===== src/rtl/afu_port_tx_guard.sv =====
`default_nettype none
// ============================================================================
// Module   : afu_port_tx_guard
// Purpose  : Per-port TX guard between an AFU TX stream and the PF/VF mux.
//            Forwards AXI-S beats through one output register. On a port
//            soft reset mid-packet it emits a synthetic tlast beat so the
//            mux never sees an open packet. While the port is held in reset
//            it sinks and discards upstream traffic. Counts truncated and
//            dropped packets (saturating, cleared only by rst_n).
// Options  : AFU_TX_GUARD_TIMEOUT_EN - mid-packet stall timeout that forces
//            a flush and sets the sticky timeout_err flag.
// Revision : 1.0 - initial release
// ============================================================================
module afu_port_tx_guard #(
  parameter int TDATA_WIDTH    = 512,
  parameter int TUSER_WIDTH    = 10,
  parameter int TIMEOUT_CYCLES = 4096
) (
  input  logic                     clk,
  input  logic                     rst_n,
  input  logic                     port_rst_n,
  input  logic                     s_tvalid,
  output logic                     s_tready,
  input  logic [TDATA_WIDTH-1:0]   s_tdata,
  input  logic [TDATA_WIDTH/8-1:0] s_tkeep,
  input  logic [TUSER_WIDTH-1:0]   s_tuser,
  input  logic                     s_tlast,
  output logic                     m_tvalid,
  input  logic                     m_tready,
  output logic [TDATA_WIDTH-1:0]   m_tdata,
  output logic [TDATA_WIDTH/8-1:0] m_tkeep,
  output logic [TUSER_WIDTH-1:0]   m_tuser,
  output logic                     m_tlast,
  output logic [15:0]              trunc_cnt,
  output logic [15:0]              drop_cnt,
  output logic                     timeout_err
);

  localparam int         c_KEEP_W   = TDATA_WIDTH / 8;
  localparam logic [1:0] c_ST_IDLE  = 2'd0;
  localparam logic [1:0] c_ST_PKT   = 2'd1;
  localparam logic [1:0] c_ST_FLUSH = 2'd2;
  localparam logic [1:0] c_ST_BLOCK = 2'd3;
  localparam logic [15:0] c_CNT_MAX = 16'hFFFF;

  logic [1:0]             r_state;
  logic [1:0]             w_state_nxt;
  logic                   r_ovld;
  logic [TDATA_WIDTH-1:0] r_tdata;
  logic [c_KEEP_W-1:0]    r_tkeep;
  logic [TUSER_WIDTH-1:0] r_tuser;
  logic                   r_tlast;
  logic [15:0]            r_trunc_cnt;
  logic [15:0]            r_drop_cnt;
  logic                   r_drop_mid;

  logic w_load;
  logic w_s_tready;
  logic w_acc;
  logic w_pass_acc;
  logic w_blk_acc;
  logic w_flush_load;
  logic w_drop_mid_nxt;
  logic w_timeout;
  logic w_hold;

  // Output register can take a new beat when empty or being drained
  assign w_load       = !r_ovld || m_tready;
  assign w_acc        = s_tvalid && w_s_tready;
  assign w_pass_acc   = w_acc && ((r_state == c_ST_IDLE) || (r_state == c_ST_PKT));
  assign w_blk_acc    = w_acc && (r_state == c_ST_BLOCK);
  assign w_flush_load = (r_state == c_ST_FLUSH) && w_load;
  // drop_mid as it will be after this cycle, used for the BLOCK exit decision
  assign w_drop_mid_nxt = w_blk_acc ? !s_tlast : r_drop_mid;

  // Upstream ready: forward states gate on room and port state, BLOCK sinks all
  always_comb begin
    w_s_tready = 1'b0;
    case (r_state)
      c_ST_IDLE, c_ST_PKT: w_s_tready = w_load && port_rst_n;
      c_ST_FLUSH:          w_s_tready = 1'b0;
      default:             w_s_tready = 1'b1;
    endcase
  end

  // Nothing is accepted while the block itself is in reset
  assign s_tready = w_s_tready && rst_n;

`ifdef AFU_TX_GUARD_TIMEOUT_EN
  localparam int c_STALL_W = (TIMEOUT_CYCLES > 2) ? $clog2(TIMEOUT_CYCLES) : 1;
  localparam logic [c_STALL_W-1:0] c_STALL_MAX = c_STALL_W'(TIMEOUT_CYCLES - 1);

  logic [c_STALL_W-1:0] r_stall;
  logic                 r_to_hold;
  logic                 r_timeout_err;
  logic                 w_stall_cyc;

  // A stall cycle: mid-packet, port up, room downstream, nothing arrived
  assign w_stall_cyc = (r_state == c_ST_PKT) && port_rst_n && !w_acc && w_load;
  assign w_timeout   = w_stall_cyc && (r_stall == c_STALL_MAX);
  // After a timeout the port must be cycled through reset before reuse
  assign w_hold      = r_to_hold;
  assign timeout_err = r_timeout_err;

  // Stall counter, sticky error flag and the post-timeout hold flag
  always_ff @(posedge clk or negedge rst_n) begin
    if (!rst_n) begin
      r_stall       <= '0;
      r_to_hold     <= 1'b0;
      r_timeout_err <= 1'b0;
    end else begin
      if (w_stall_cyc) begin
        r_stall <= w_timeout ? '0 : r_stall + c_STALL_W'(1);
      end else if ((r_state != c_ST_PKT) || w_acc) begin
        r_stall <= '0;
      end
      if (w_timeout) begin
        r_timeout_err <= 1'b1;
        r_to_hold     <= 1'b1;
      end else if (!port_rst_n) begin
        r_to_hold     <= 1'b0;
      end
    end
  end
`else
  assign w_timeout   = 1'b0;
  assign w_hold      = 1'b0;
  assign timeout_err = 1'b0;
`endif

  // Packet-boundary tracking state machine
  always_comb begin
    w_state_nxt = r_state;
    case (r_state)
      c_ST_IDLE: begin
        if (!port_rst_n)            w_state_nxt = c_ST_BLOCK;
        else if (w_acc && !s_tlast) w_state_nxt = c_ST_PKT;
      end
      c_ST_PKT: begin
        if (!port_rst_n || w_timeout) w_state_nxt = c_ST_FLUSH;
        else if (w_acc && s_tlast)    w_state_nxt = c_ST_IDLE;
      end
      c_ST_FLUSH: begin
        if (w_load) w_state_nxt = c_ST_BLOCK;
      end
      default: begin
        if (port_rst_n && !w_drop_mid_nxt && !w_hold) w_state_nxt = c_ST_IDLE;
      end
    endcase
  end

  // State and discard-side packet tracking
  always_ff @(posedge clk or negedge rst_n) begin
    if (!rst_n) begin
      r_state    <= c_ST_BLOCK;
      r_drop_mid <= 1'b0;
    end else begin
      r_state    <= w_state_nxt;
      r_drop_mid <= w_drop_mid_nxt;
    end
  end

  // Output register: forwarded beat, synthetic close beat, or drain
  always_ff @(posedge clk or negedge rst_n) begin
    if (!rst_n) begin
      r_ovld  <= 1'b0;
      r_tdata <= '0;
      r_tkeep <= '0;
      r_tuser <= '0;
      r_tlast <= 1'b0;
    end else if (w_pass_acc) begin
      r_ovld  <= 1'b1;
      r_tdata <= s_tdata;
      r_tkeep <= s_tkeep;
      r_tuser <= s_tuser;
      r_tlast <= s_tlast;
    end else if (w_flush_load) begin
      r_ovld  <= 1'b1;
      r_tdata <= '0;
      r_tkeep <= '1;
      r_tuser <= '0;
      r_tlast <= 1'b1;
    end else if (m_tready) begin
      r_ovld  <= 1'b0;
    end
  end

  // Saturating truncation and drop counters
  always_ff @(posedge clk or negedge rst_n) begin
    if (!rst_n) begin
      r_trunc_cnt <= '0;
      r_drop_cnt  <= '0;
    end else begin
      if (w_flush_load && (r_trunc_cnt != c_CNT_MAX)) r_trunc_cnt <= r_trunc_cnt + 16'd1;
      if (w_blk_acc && s_tlast && (r_drop_cnt != c_CNT_MAX)) r_drop_cnt <= r_drop_cnt + 16'd1;
    end
  end

  assign m_tvalid  = r_ovld;
  assign m_tdata   = r_tdata;
  assign m_tkeep   = r_tkeep;
  assign m_tuser   = r_tuser;
  assign m_tlast   = r_tlast;
  assign trunc_cnt = r_trunc_cnt;
  assign drop_cnt  = r_drop_cnt;

endmodule
`default_nettype wire


===== config.mk =====
export PLATFORM = ihp-sg13g2
export DESIGN_NAME = afu_port_tx_guard
export DESIGN_NICKNAME = d
export VERILOG_FILES = /design/src/rtl/afu_port_tx_guard.sv
export SDC_FILE = /design/constraint.sdc
export NUM_CORES = 1
export LEC_CHECK = 0
export ABC_AREA = 1
export BUFFER_PORTS_ARGS = -buffer_cell sg13g2_buf_2
export CAP_MARGIN = 40
export CORE_AREA = 18 18 394 397
export CTS_CLUSTER_DIAMETER = 120
export CTS_CLUSTER_SIZE = 5
export DETAILED_ROUTE_END_ITERATION = 16
export DIE_AREA = 0 0 412 415
export MAX_ROUTING_LAYER = Metal4
export PLACE_DENSITY_LB_ADDON = 0.05
export SLEW_MARGIN = 25
export SYNTH_ARGS = -nofsm -noshare
export SYNTH_HDL_FRONTEND = slang
export SYNTH_SLANG_ARGS = --single-unit

===== constraint.sdc =====
create_clock -name clk -period 2.1 [get_ports clk]
set_input_delay 0.315 -clock clk [delete_from_list [all_inputs] [get_ports clk]]
set_output_delay 0.315 -clock clk [all_outputs]
set_load 0.005 [all_outputs]

==> impl_metrics.sql, run 1 <==
INSERT INTO impl_metrics (metric_group, metric, value, unit) VALUES
('clock_network', 'tritoncts', 'done', ''),
('critical_path', 'endpoint_kind', 'flop', ''),
('placed_design', 'buffer_ports.inserted', '1212', ''),
('min_path', 'min_to', 'm_tdata[391]', ''),
('detailed_routing', 'drt_iter0_markers', '1232', ''),
('critical_path', 'critical_path_arrival', '2.15', 'ns'),
('critical_path', 'timing.critical_path.slowest_stage_cell', 'dfrbpq_1', ''),
('detailed_routing', 'total_number_of_vias', '23510', ''),
('yosys', 'synth_seq_cells', '623', ''),
('die', 'std_cell_rows', '100', ''),
('finish', 'area.growth.synth_to_final', '45.50', '%'),
('critical_path', 'r2r-start', 'trunc_cnt[1]', ''),
('power', 'power.leakage', '5113', 'nW'),
('die', 'fp.dieW', '412', 'um'),
('die', 'core_region_area', '141900', 'um^2'),
('detailed_routing', 'drt-total-wl', '164.3', 'mm'),
('timing', 'grt_setup_unrepaired', 'false', ''),
('detailed_routing', 'first_pass_iters', '4', ''),
('clock_network', 'path_clk_slew', '0.02', 'ns'),
('yosys', 'synth_cell_type_count', '27', ''),
('die', 'initial_core_util', '32.66', '%'),
('grt', 'track_usage', '16.58', '%'),
('yosys', 'synth_sequential_area_ratio', '65.87', '%'),
('clock_network', 'max-clock-path-buffers', '4', ''),
('critical_path', 'worst-endpoint-required', '2.37', 'ns'),
('yosys', 'post_synth_top_area_cell', 'dfrbpq_1', ''),
('detailed_routing', 'routed_metal3_length', '79.24', 'mm'),
('detailed_routing', 'drc_errors', '0', ''),
('power', 'powerDensity', '785.5', 'nW/um^2'),
('die', 'floorplan.die_area', '171000', 'um^2'),
('clock_network', 'cts_max_level', '5', ''),
('timing', 'fin_worst_skew', '0.008433', 'ns'),
('finish', 'number_of_fillers_in_the_final_layout', '8596', ''),
('min_path', 'timing.hold.worst.class', 'input pin to flop', ''),
('critical_path', 'crit_fanout', '8', ''),
('detailed_routing', 'via_per_inst', '5.412', ''),
('placed_design', 'place.gp.congestion', '0.8186', ''),
('clock_network', 'cts_inserted_buffers', '174', ''),
('power', 'ir_drop', '22.15', 'mV'),
('clock_network', 'cts.sink_count', '623', ''),
('timing', 'final-setup-viol-count', '0', ''),
('run_status', 'run_status', 'finished with violations', ''),
('run_status', 'violations', 'max-fanout violations', ''),
('critical_path', 'worst_path_most_repeated_cell', 'nand2_2', ''),
('critical_path', 'r2r_setup_slack', '0.22', 'ns'),
('timing', 'worst_slew_pin_slew', '0.2730', 'ns'),
('timing', 'max_freq', '532.4', 'MHz'),
('critical_path', 'critical_path.reg2reg.endpoint', 'trunc_cnt[3]', ''),
('critical_path', 'critical_path.top_delay_family', 'simple AND/OR/NAND/NOR gates', ''),
('detailed_routing', 'metal4WireLength', '2.966', 'mm'),
('detailed_routing', 'postRouteAntennaNets', '0', ''),
('critical_path', 'path_class', 'flop to flop', ''),
('critical_path', 'critical_path.cell_chain', 'nand2_2 -> nor2b_1 -> nand2_2 -> nor2b_2 -> nand2_2 -> nor2b_1 -> nand2_2 -> nor2b_2 -> nand4_1 -> nor2b_2 -> nand3_1 -> buf_2 -> buf_2 -> nand3_1 -> nand2_1', ''),
('timing', 'number_of_max_fanout_violations_in_the_final_report', '1', ''),
('placed_design', 'place.detailed.hpwl', '138.3', 'mm'),
('finish', 'ratio_of_cells_with_drive_above_1_in_the_final_layout', '34.67', '%'),
('min_path', 'holdCritStartpoint', 's_tdata[391]', ''),
('finish', 'nets', '4931', ''),
('timing', 'final-hold-violation-count', '0', ''),
('grt', 'grt_max_degree', '17', ''),
('grt', 'grt_pass1_vias', '25470', ''),
('yosys', 'ys_top_cells_by_area', 'dfrbpq_1 66%, o21ai_1 10%, nand2_1 8.8%', ''),
('yosys', 'post_synth.cell_area_avg', '16.95', 'um^2'),
('detailed_routing', 'drt-metal2-wl', '82.09', 'mm'),
('critical_path', 'reg2regPathDepth', '15', ''),
('critical_path', 'cp.buffers_inverters', '2', ''),
('yosys', 'yosys_warnings', '1', ''),
('grt', 'grt_pass1_wl', '222.5', 'mm'),
('grt', 'initial_antenna_violation_count', '2', ''),
('min_path', 'worst_hold_path.num_cells', '3', ''),
('job', 'maxCapViolCount', '0', '');
report_power, final:
part,switching [mW],total (mW),internal [mW]
clock,4.73,17.0,12.2
combinational,6.80,11.6,4.85
sequential,1.59,24.3,22.8
total,13.1,53.0,39.8
cell usage after synthesis (all sizes together):
| cell type | count |
|---|---|
| a21oi | 6 |
| a22oi | 65 |
| xnor2 | 9 |
| and2 | 2 |
| nor2b | 10 |
| dfrbpq | 623 |
| nand3 | 31 |
| o21ai | 526 |
| nand2b | 1 |
| nand4 | 3 |
| inv | 673 |
| nor3 | 9 |
| a21o | 1 |
| or2 | 1 |
| nand3b | 1 |
| nor2 | 15 |
| xor2 | 8 |
| tielo | 1 |
| buf | 150 |
| nand2 | 598 |
registers in the layout, indices dropped and copies added, names as in the netlist:
register	flops
drop_cnt	16
m_tdata	512
m_tkeep	64
m_tlast	1
m_tuser	10
m_tvalid	1
r_drop_mid	1
r_state	2
trunc_cnt	16
through the flow:
stage,hold slack (ns),setup WS (ns),instances,instance area (um^2),total power [mW]
2_1_floorplan,0.2738,0.4893,2733,46340,28.24
3_3_place_gp,0.2767,0.2151,4159,59320,36.15
4_1_cts,0.005896,0.1262,4337,67360,53.14
5_1_grt,0.001493,0.03638,4343,67420,55.14
3_5_place_dp,0.2801,0.1536,4159,59320,36.11
6_report,0.08969,0.2217,4343,67420,52.96
worst reg2reg max path, delay by kind of cell, from the launching register on:
kind / cells / stage delay (ns)
buffers and inverters: 2 / 0.26
flip-flops: 1 / 0.22
AND/OR/NAND/NOR: 13 / 1.28
layout make-up:
class	count	area, um^2	share of cell area [%]
Clock inverter	1	7.258	0.01076
Antenna cell	2	10.89	0.01615
Sequential cell	623	30520	45.27
Tie cell	1	7.258	0.01076
Inverter	673	3663	5.433
Multi-Input combinational cell	1286	10930	16.21
Timing Repair Buffer	1580	14260	21.14
Clock buffer	177	8029	11.91
worst max-delay path by stage:
| stage | cells past startpoint | start | to |
|---|---|---|---|
| after floorplan | 16 | trunc_cnt[0] | trunc_cnt[3] |
| after global placement | 15 | trunc_cnt[0] | trunc_cnt[6] |
| after detailed placement | 11 | drop_cnt[0] | drop_cnt[7] |
| after CTS | 15 | trunc_cnt[0] | trunc_cnt[3] |
| after global routing | 15 | trunc_cnt[0] | trunc_cnt[4] |
| final | 15 | trunc_cnt[1] | trunc_cnt[3] |
logic make-up after synthesis:
logic type / after synthesis / synth area share [%]
AOI/OAI and AO/OA: 598 / 11.97
other: 1 / 0.01566
and+or+nand+nor: 671 / 11.09
DFF: 623 / 65.87
buffers and inverters: 823 / 10.53
xor gates and xnor gates: 17 / 0.5325
timing repair:
action | in CTS | in global routing
endpoints found under the setup margin | 0 | 20
hold endpoints to repair | 0 | 1
resized for setup | 0 | 2
setup buffers | 0 | 3
hold buffers | 0 | 1
layout by cell type, fill, tap and decap left out:
master	instances
nand2b_1	1
dfrbpq_1	623
inv_2	1
nor2_1	15
xnor2_1	9
a21o_1	1
nor3_1	6
buf_2	1248
a22oi_1	65
nand2_2	33
nand4_1	3
nor2b_2	3
xor2_1	8
nand2_1	565
a21oi_1	6
antennanp	2
nand3b_1	1
buf_16	179
or2_1	1
tielo	1
nand3_1	31
buf_8	18
and2_1	2
buf_4	20
nor3_2	3
nor2b_1	7
buf_1	291
o21ai_1	526
inv_1	673
dlygate4sd3_1	1
per-layer routing:
metal | up-vias | GRT usage, %
Metal1 | 12040 | -
Metal2 | 11160 | 27.52
Metal3 | 308 | 20.95
Metal4 | 0 | 0.1400
Metal5 | - | -
No activity file was read; power rests on OpenSTA's default activity.
==> run 2, diff against run 1 <==
--- a/config.mk
+++ b/config.mk
@@ -15,7 +15,7 @@
 export DIE_AREA = 0 0 412 415
 export MAX_ROUTING_LAYER = Metal4
 export PLACE_DENSITY_LB_ADDON = 0.05
-export SLEW_MARGIN = 25
+export RECOVER_POWER = 100
 export SYNTH_ARGS = -nofsm -noshare
 export SYNTH_HDL_FRONTEND = slang
 export SYNTH_SLANG_ARGS = --single-unit
==> run 2 against run 1 <==
The run still ends with max-fanout violations unresolved. Sequential share of layout area up 0.99 points. Global-route usage unchanged. Power down 2.2%. Clock power about the same. Combinational power down 9%. Cell area down 2.1%. Final cell count unchanged.
==> impl_metrics.sql, run 2 (same netlist as run 1, synthesis figures left out) <==
INSERT INTO impl_metrics (metric_group, metric, value, unit) VALUES
('grt', 'grt_pass1_vias', '25470', ''),
('timing', 'fin_worst_skew', '0.008933', 'ns'),
('detailed_routing', 'drt-metal2-wl', '81.80', 'mm'),
('die', 'floorplan.die_area', '171000', 'um^2'),
('die', 'initial_core_util', '32.66', '%'),
('grt', 'initial_antenna_violation_count', '2', ''),
('finish', 'largest_reg_flops', '512', ''),
('detailed_routing', 'drt-total-wl', '163.6', 'mm'),
('timing', 'final-setup-viol-count', '0', ''),
('timing', 'report.final.slew_viol_count', '0', ''),
('detailed_routing', 'routed_metal3_length', '79.25', 'mm'),
('finish', 'mostFrequentLayoutCell', 'buf_1', ''),
('detailed_routing', 'drc_errors', '0', ''),
('placed_design', 'numPlacedInstances', '4159', ''),
('timing', 'final.setup.tns', '0', 'ns'),
('timing', 'worst_slew_pin_slew', '0.3909', 'ns'),
('clock_network', 'worst_skew_pair.late_latency', '0.40', 'ns'),
('timing', 'final-hold-violation-count', '0', ''),
('critical_path', 'path_class', 'flop to flop', ''),
('placed_design', 'place.detailed.hpwl', '138.3', 'mm'),
('timing', 'timing.final.crit_period', '1.899', 'ns'),
('detailed_routing', 'total_number_of_vias', '23490', ''),
('clock_network', 'max-clock-path-buffers', '4', ''),
('die', 'std_cell_rows', '100', ''),
('die', 'boundaryPins', '1214', ''),
('finish', 'stdcell_count', '4343', ''),
('finish', 'mostFrequentLayoutCells', '955 x buf_1, 673 x inv_1, 623 x dfrbpq_1', ''),
('power', 'powerDensity', '785.2', 'nW/um^2'),
('placed_design', 'place.gp.congestion', '0.8186', ''),
('critical_path', 'endpoint_kind', 'flop', ''),
('finish', 'ratio_of_cells_with_drive_above_1_in_the_final_layout', '19.28', '%'),
('timing', 'max_freq', '526.7', 'MHz'),
('detailed_routing', 'postRouteAntennaNets', '0', ''),
('detailed_routing', 'drt_iter0_markers', '1233', ''),
('timing', 'timing.max_slew.rel_slack', '84.41', '%'),
('timing', 'number_of_max_fanout_violations_in_the_final_report', '1', ''),
('run_status', 'run_status', 'finished with violations', ''),
('critical_path', 'critical_path_arrival', '2.17', 'ns'),
('clock_network', 'cts.sink_count', '623', ''),
('grt', 'grt_pass1_wl', '222.5', 'mm'),
('timing', 'min_period_over_period', '90.41', '%'),
('power', 'power.leakage', '5119', 'nW'),
('detailed_routing', 'wl_per_cell', '37.68', 'um'),
('min_path', 'timing.hold.worst.class', 'input pin to flop', ''),
('grt', 'track_usage', '16.58', '%'),
('timing', 'grt_setup_unrepaired', 'false', ''),
('detailed_routing', 'metal4WireLength', '2.594', 'mm'),
('finish', 'nets', '4931', ''),
('die', 'core_region_area', '141900', 'um^2'),
('grt', 'grt_overflow_total', '0', ''),
('job', 'maxCapViolCount', '0', ''),
('finish', 'area.growth.synth_to_final', '42.39', '%'),
('placed_design', 'placed_area', '59320', 'um^2'),
('detailed_routing', 'first_pass_iters', '5', ''),
('placed_design', 'buffer_ports.inserted', '1212', ''),
('clock_network', 'cts_max_level', '5', ''),
('power', 'ir_drop', '20.51', 'mV'),
('run_status', 'violations', 'max-fanout violations', ''),
('die', 'fp.dieH', '415', 'um'),
('critical_path', 'critPathLaunchType', 'flop', ''),
('grt', 'grt_max_degree', '17', ''),
('detailed_routing', 'via_per_inst', '5.408', ''),
('critical_path', 'worst-endpoint-required', '2.37', 'ns'),
('critical_path', 'crit_fanout', '5', ''),
('finish', 'stdcell_area', '65980', 'um^2'),
('clock_network', 'clock_tree_root_driver_cell', 'buf_16', ''),
('clock_network', 'cts_inserted_buffers', '174', ''),
('finish', 'number_of_fillers_in_the_final_layout', '8871', ''),
('clock_network', 'path_clk_slew', '0.02', 'ns'),
('die', 'tapcell.inserted', '0', ''),
('die', 'fp.dieW', '412', 'um'),
('clock_network', 'tritoncts', 'done', '');
run 2: cell count changes in the layout (fill, tap and decap cells not counted):
cell	previous run	this run
buf_1	291	955
buf_8	18	7
nand2_2	33	29
buf_2	1248	601
nand2_1	565	569
buf_16	179	178
buf_4	20	15
run 2: per-stage QoR:
stage                     power [mW]  hold WS (ns)  util [%]  worst slack [ns]
after floorplan                28.24        0.2738         -            0.4893
after global placement         36.15        0.2767     41.81            0.2151
after detailed placement       36.11        0.2801     41.81            0.1536
after CTS                      53.14      0.005896     47.47            0.1262
after global routing           54.02      0.001472     46.50           0.01764
final                          51.81       0.09208     46.50            0.2013
run 2: layout make-up:
class	count	area [um^2]	area share, %
Sequential cell	623	30520	46.26
Antenna cell	2	10.89	0.01650
Tie cell	1	7.258	0.01100
Multi-Input combinational cell	1286	10920	16.54
Timing Repair Buffer	1580	12830	19.44
Clock inverter	1	7.258	0.01100
Clock buffer	177	8029	12.17
Inverter	673	3663	5.552
run 2: final timing paths:
check                              from           end  slack (ns)  depth (start not counted)
max in group asynchronous         rst_n  m_tdata[349]        0.69                          5
hold reg to reg            m_tdata[505]  m_tdata[505]        0.28                          2
setup reg to reg            drop_cnt[0]  drop_cnt[12]        0.20                         13
setup / recovery            drop_cnt[0]  drop_cnt[12]        0.20                         13
hold / removal             s_tdata[449]  m_tdata[449]        0.09                          3
min in group asynchronous         rst_n  m_tdata[489]        0.32                          1
run 2: worst max-delay path, stage by stage (launching register included):
cell and delay (ns):
dfrbpq_1 0.23, nand2_1 0.14, nor3_2 0.16, nand4_1 0.21, nor3_2 0.18, nand4_1 0.23, nor3_2 0.15, nand3_1 0.11
buf_4 0.10, buf_4 0.08, buf_1 0.07, nand2_1 0.04, nand2_1 0.06, nand2_2 0.03
run 2: routing by layer:
layer	share of wire [%]	GRT usage [%]	up-vias
Metal5	0	-	-
Metal4	1.6	0.1400	0
Metal3	48	20.95	281
Metal2	50	27.52	11160
Metal1	-	-	12040
run 2: power by group:
| group | internal (mW) | switching (mW) | total [mW] |
|---|---|---|---|
| Combinational | 3.81 | 6.77 | 10.6 |
| Clock | 12.2 | 4.72 | 17.0 |
| Sequential | 22.8 | 1.52 | 24.3 |
| Total | 38.8 | 13.0 | 51.8 |
run 2: repair_timing:
item,4_1_cts,5_1_grt
gates resized for setup,0,2
endpoints found under the setup margin,0,20
hold buffers,0,1
setup buffers,0,3
endpoints found under the hold margin,0,1
==> run 3, diff against run 2 <==
--- a/config.mk
+++ b/config.mk
@@ -7,7 +7,6 @@
 export LEC_CHECK = 0
 export ABC_AREA = 1
 export BUFFER_PORTS_ARGS = -buffer_cell sg13g2_buf_2
-export CAP_MARGIN = 40
 export CORE_AREA = 18 18 394 397
 export CTS_CLUSTER_DIAMETER = 120
 export CTS_CLUSTER_SIZE = 5
==> constraint.sdc (replaced) <==
create_clock -name clk -period 2.2 [get_ports clk]
set_input_delay 0.33 -clock clk [delete_from_list [all_inputs] [get_ports clk]]
set_output_delay 0.33 -clock clk [all_outputs]
set_load 0.005 [all_outputs]
==> run 3 against run 2 <==
The run still ends with max-fanout violations unresolved. Largest power group unchanged. Count of clock-buffer cells in the layout unchanged. Via count decreased by 0.27%. Critical path depth increased by 2. Die area unchanged. Highest routed layer unchanged. Final cell count about the same. Power decreased by 4.9%. Flip-flop and latch count unchanged. Register-to-register slack improved by 0.04 ns. Worst hold slack improved by 0.014 ns. Sequential power decreased by 5%. Core utilization decreased by 0.18 points.
==> impl_metrics.sql, run 3 (same netlist as run 1, synthesis figures left out) <==
INSERT INTO impl_metrics (metric_group, metric, value, unit) VALUES
('grt', 'grt_overflow_total', '0', ''),
('grt', 'grt_max_degree', '17', ''),
('finish', 'final_util', '46.32', '%'),
('critical_path', 'endpoint_kind', 'flop', ''),
('min_path', 'timing.hold.worst.class', 'input pin to flop', ''),
('placed_design', 'buffer_ports.inserted', '1212', ''),
('timing', 'timing.max_slew.rel_slack', '88.89', '%'),
('critical_path', 'critPathLaunchType', 'flop', ''),
('clock_network', 'path_clk_slew', '0.02', 'ns'),
('critical_path', 'cp.buffers_inverters', '2', ''),
('clock_network', 'worst_skew_pair.late_latency', '0.40', 'ns'),
('placed_design', 'placement.setup.worst_slack', '0.1781', 'ns'),
('run_status', 'run_status', 'finished with violations', ''),
('power', 'power.leakage', '5144', 'nW'),
('critical_path', 'path_class', 'flop to flop', ''),
('job', 'maxCapViolCount', '0', ''),
('grt', 'grt_pass1_vias', '25400', ''),
('die', 'tapcell.inserted', '0', ''),
('finish', 'antenna_cells', '0', ''),
('timing', 'grt_setup_unrepaired', 'false', ''),
('critical_path', 'cp.depth', '15', ''),
('detailed_routing', 'via_per_inst', '5.392', ''),
('clock_network', 'cts_max_level', '5', ''),
('power', 'powerDensity', '749.3', 'nW/um^2'),
('finish', 'stdcell_area', '65720', 'um^2'),
('finish', 'mostFrequentLayoutCell', 'buf_1', ''),
('timing', 'final.setup.tns', '0', 'ns'),
('clock_network', 'cts_inserted_buffers', '174', ''),
('detailed_routing', 'drc_errors', '0', ''),
('die', 'fp.dieW', '412', 'um'),
('timing', 'number_of_max_fanout_violations_in_the_final_report', '1', ''),
('grt', 'initial_antenna_violation_count', '0', ''),
('power', 'ir_drop', '28.86', 'mV'),
('finish', 'nets', '4934', ''),
('detailed_routing', 'drt-total-wl', '164.4', 'mm'),
('timing', 'report.final.slew_viol_count', '0', ''),
('clock_network', 'tritoncts', 'done', ''),
('critical_path', 'reg2regPathDepth', '15', ''),
('finish', 'largest_reg_flops', '512', ''),
('timing', 'min_period_over_period', '88.82', '%'),
('die', 'initial_core_util', '32.66', '%'),
('min_path', 'worst_hold_path.num_cells', '3', ''),
('finish', 'mostFrequentLayoutCells', '983 x buf_1, 673 x inv_1, 623 x dfrbpq_1', ''),
('die', 'fp.dieH', '415', 'um'),
('detailed_routing', 'postRouteAntennaNets', '0', ''),
('die', 'boundaryPins', '1214', ''),
('critical_path', 'critical_path.top_delay_family', 'simple AND/OR/NAND/NOR gates', ''),
('critical_path', 'critical_path_arrival', '2.23', 'ns'),
('run_status', 'violations', 'max-fanout violations', ''),
('finish', 'number_of_fillers_in_the_final_layout', '8819', ''),
('detailed_routing', 'first_pass_iters', '5', ''),
('clock_network', 'cts.sink_count', '623', ''),
('timing', 'fin_worst_skew', '0.01008', 'ns'),
('placed_design', 'place.gp.congestion', '0.8187', ''),
('detailed_routing', 'total_number_of_vias', '23420', ''),
('clock_network', 'clock_tree_root_driver_cell', 'buf_16', ''),
('die', 'floorplan.die_area', '171000', 'um^2'),
('grt', 'track_usage', '16.60', '%'),
('timing', 'final.setup.worst_slack', '0.2460', 'ns'),
('die', 'std_cell_rows', '100', ''),
('critical_path', 'crit_fanout', '8', ''),
('detailed_routing', 'drt_iter0_markers', '1180', ''),
('finish', 'stdcell_count', '4344', ''),
('placed_design', 'numPlacedInstances', '4163', ''),
('finish', 'ratio_of_cells_with_drive_above_1_in_the_final_layout', '18.46', '%'),
('timing', 'max_freq', '511.8', 'MHz'),
('timing', 'timing.final.crit_period', '1.954', 'ns'),
('timing', 'final-hold-violation-count', '0', ''),
('detailed_routing', 'wl_per_cell', '37.85', 'um'),
('critical_path', 'critical_path.cell_chain', 'nand2_2 -> nor2b_1 -> nand2_1 -> nor2b_2 -> nand2_2 -> nor2b_1 -> nand2_2 -> nor2b_2 -> nand4_1 -> nor2b_2 -> nand3_1 -> buf_1 -> buf_1 -> nand3_1 -> nand2_1', ''),
('critical_path', 'r2r_setup_slack', '0.25', 'ns'),
('clock_network', 'max-clock-path-buffers', '4', ''),
('placed_design', 'place.detailed.hpwl', '139.3', 'mm'),
('finish', 'area.growth.synth_to_final', '41.83', '%'),
('die', 'core_region_area', '141900', 'um^2'),
('timing', 'worst_slew_pin_slew', '0.2786', 'ns'),
('placed_design', 'placed_area', '59060', 'um^2'),
('critical_path', 'cp_max_stage_delay', '0.23', 'ns'),
('grt', 'grt_pass1_wl', '221.8', 'mm'),
('timing', 'final-setup-viol-count', '0', ''),
('critical_path', 'timing.critical_path.slowest_stage_cell', 'dfrbpq_1', ''),
('critical_path', 'worst-endpoint-required', '2.47', 'ns');
==> run 3: metal layers <==
metal   vias up  routed length [um]  track usage (%)  share of wire (%)
Metal5        -                   0                -                  0
Metal4        0                2356           0.1007                1.4
Metal3      230               80200            21.22                 49
Metal2    11130               81870            27.29                 50
Metal1    12060                   -                -                  -
==> run 3: final cells by class <==
cell class	count	area (um^2)	area share (%)
clock inverters	1	7.258	0.01104
clock buffers	177	8029	12.22
inverters	673	3663	5.574
repair buffers	1583	12610	19.19
tie cells	1	7.258	0.01104
multi-input cells	1286	10880	16.56
flip-flops and latches	623	30520	46.44
==> run 3: worst register-to-register path, delay by kind of cell, from the launching register on <==
kind          cells  stage delay, ns
flops             1            0.23
buf+inv           2            0.31
simple gates     13            1.29
==> run 3: per-stage QoR <==
stage	power, mW	hold WS, ns
after floorplan	26.96	0.2738
after global placement	34.31	0.2768
after detailed placement	34.29	0.2801
after CTS	50.54	0.01971
after global routing	51.36	0.0001961
final	49.25	0.1065
==> run 3: worst paths after layout <==
path / from / to
worst max-delay path: trunc_cnt[0] / trunc_cnt[4]
min in group asynchronous: rst_n / m_tdata[449]
worst max register to register: trunc_cnt[0] / trunc_cnt[4]
worst min register to register: m_tdata[262] / m_tdata[262]
worst min-delay path: s_tdata[453] / m_tdata[453]
max in group asynchronous: rst_n / m_tdata[367]
==> run 3: power by group <==
part           total, mW  internal, mW  switching (mW)
clock network       16.2          11.7            4.54
logic               9.82          3.48            6.33
registers           23.2          21.7            1.49
total               49.2          36.9            12.4
==> run 3: what timing repair did <==
item,4_1_cts,5_1_grt
setup buffers,0,0
hold endpoints to repair,0,3
hold buffers,0,3
gates resized for setup,0,0
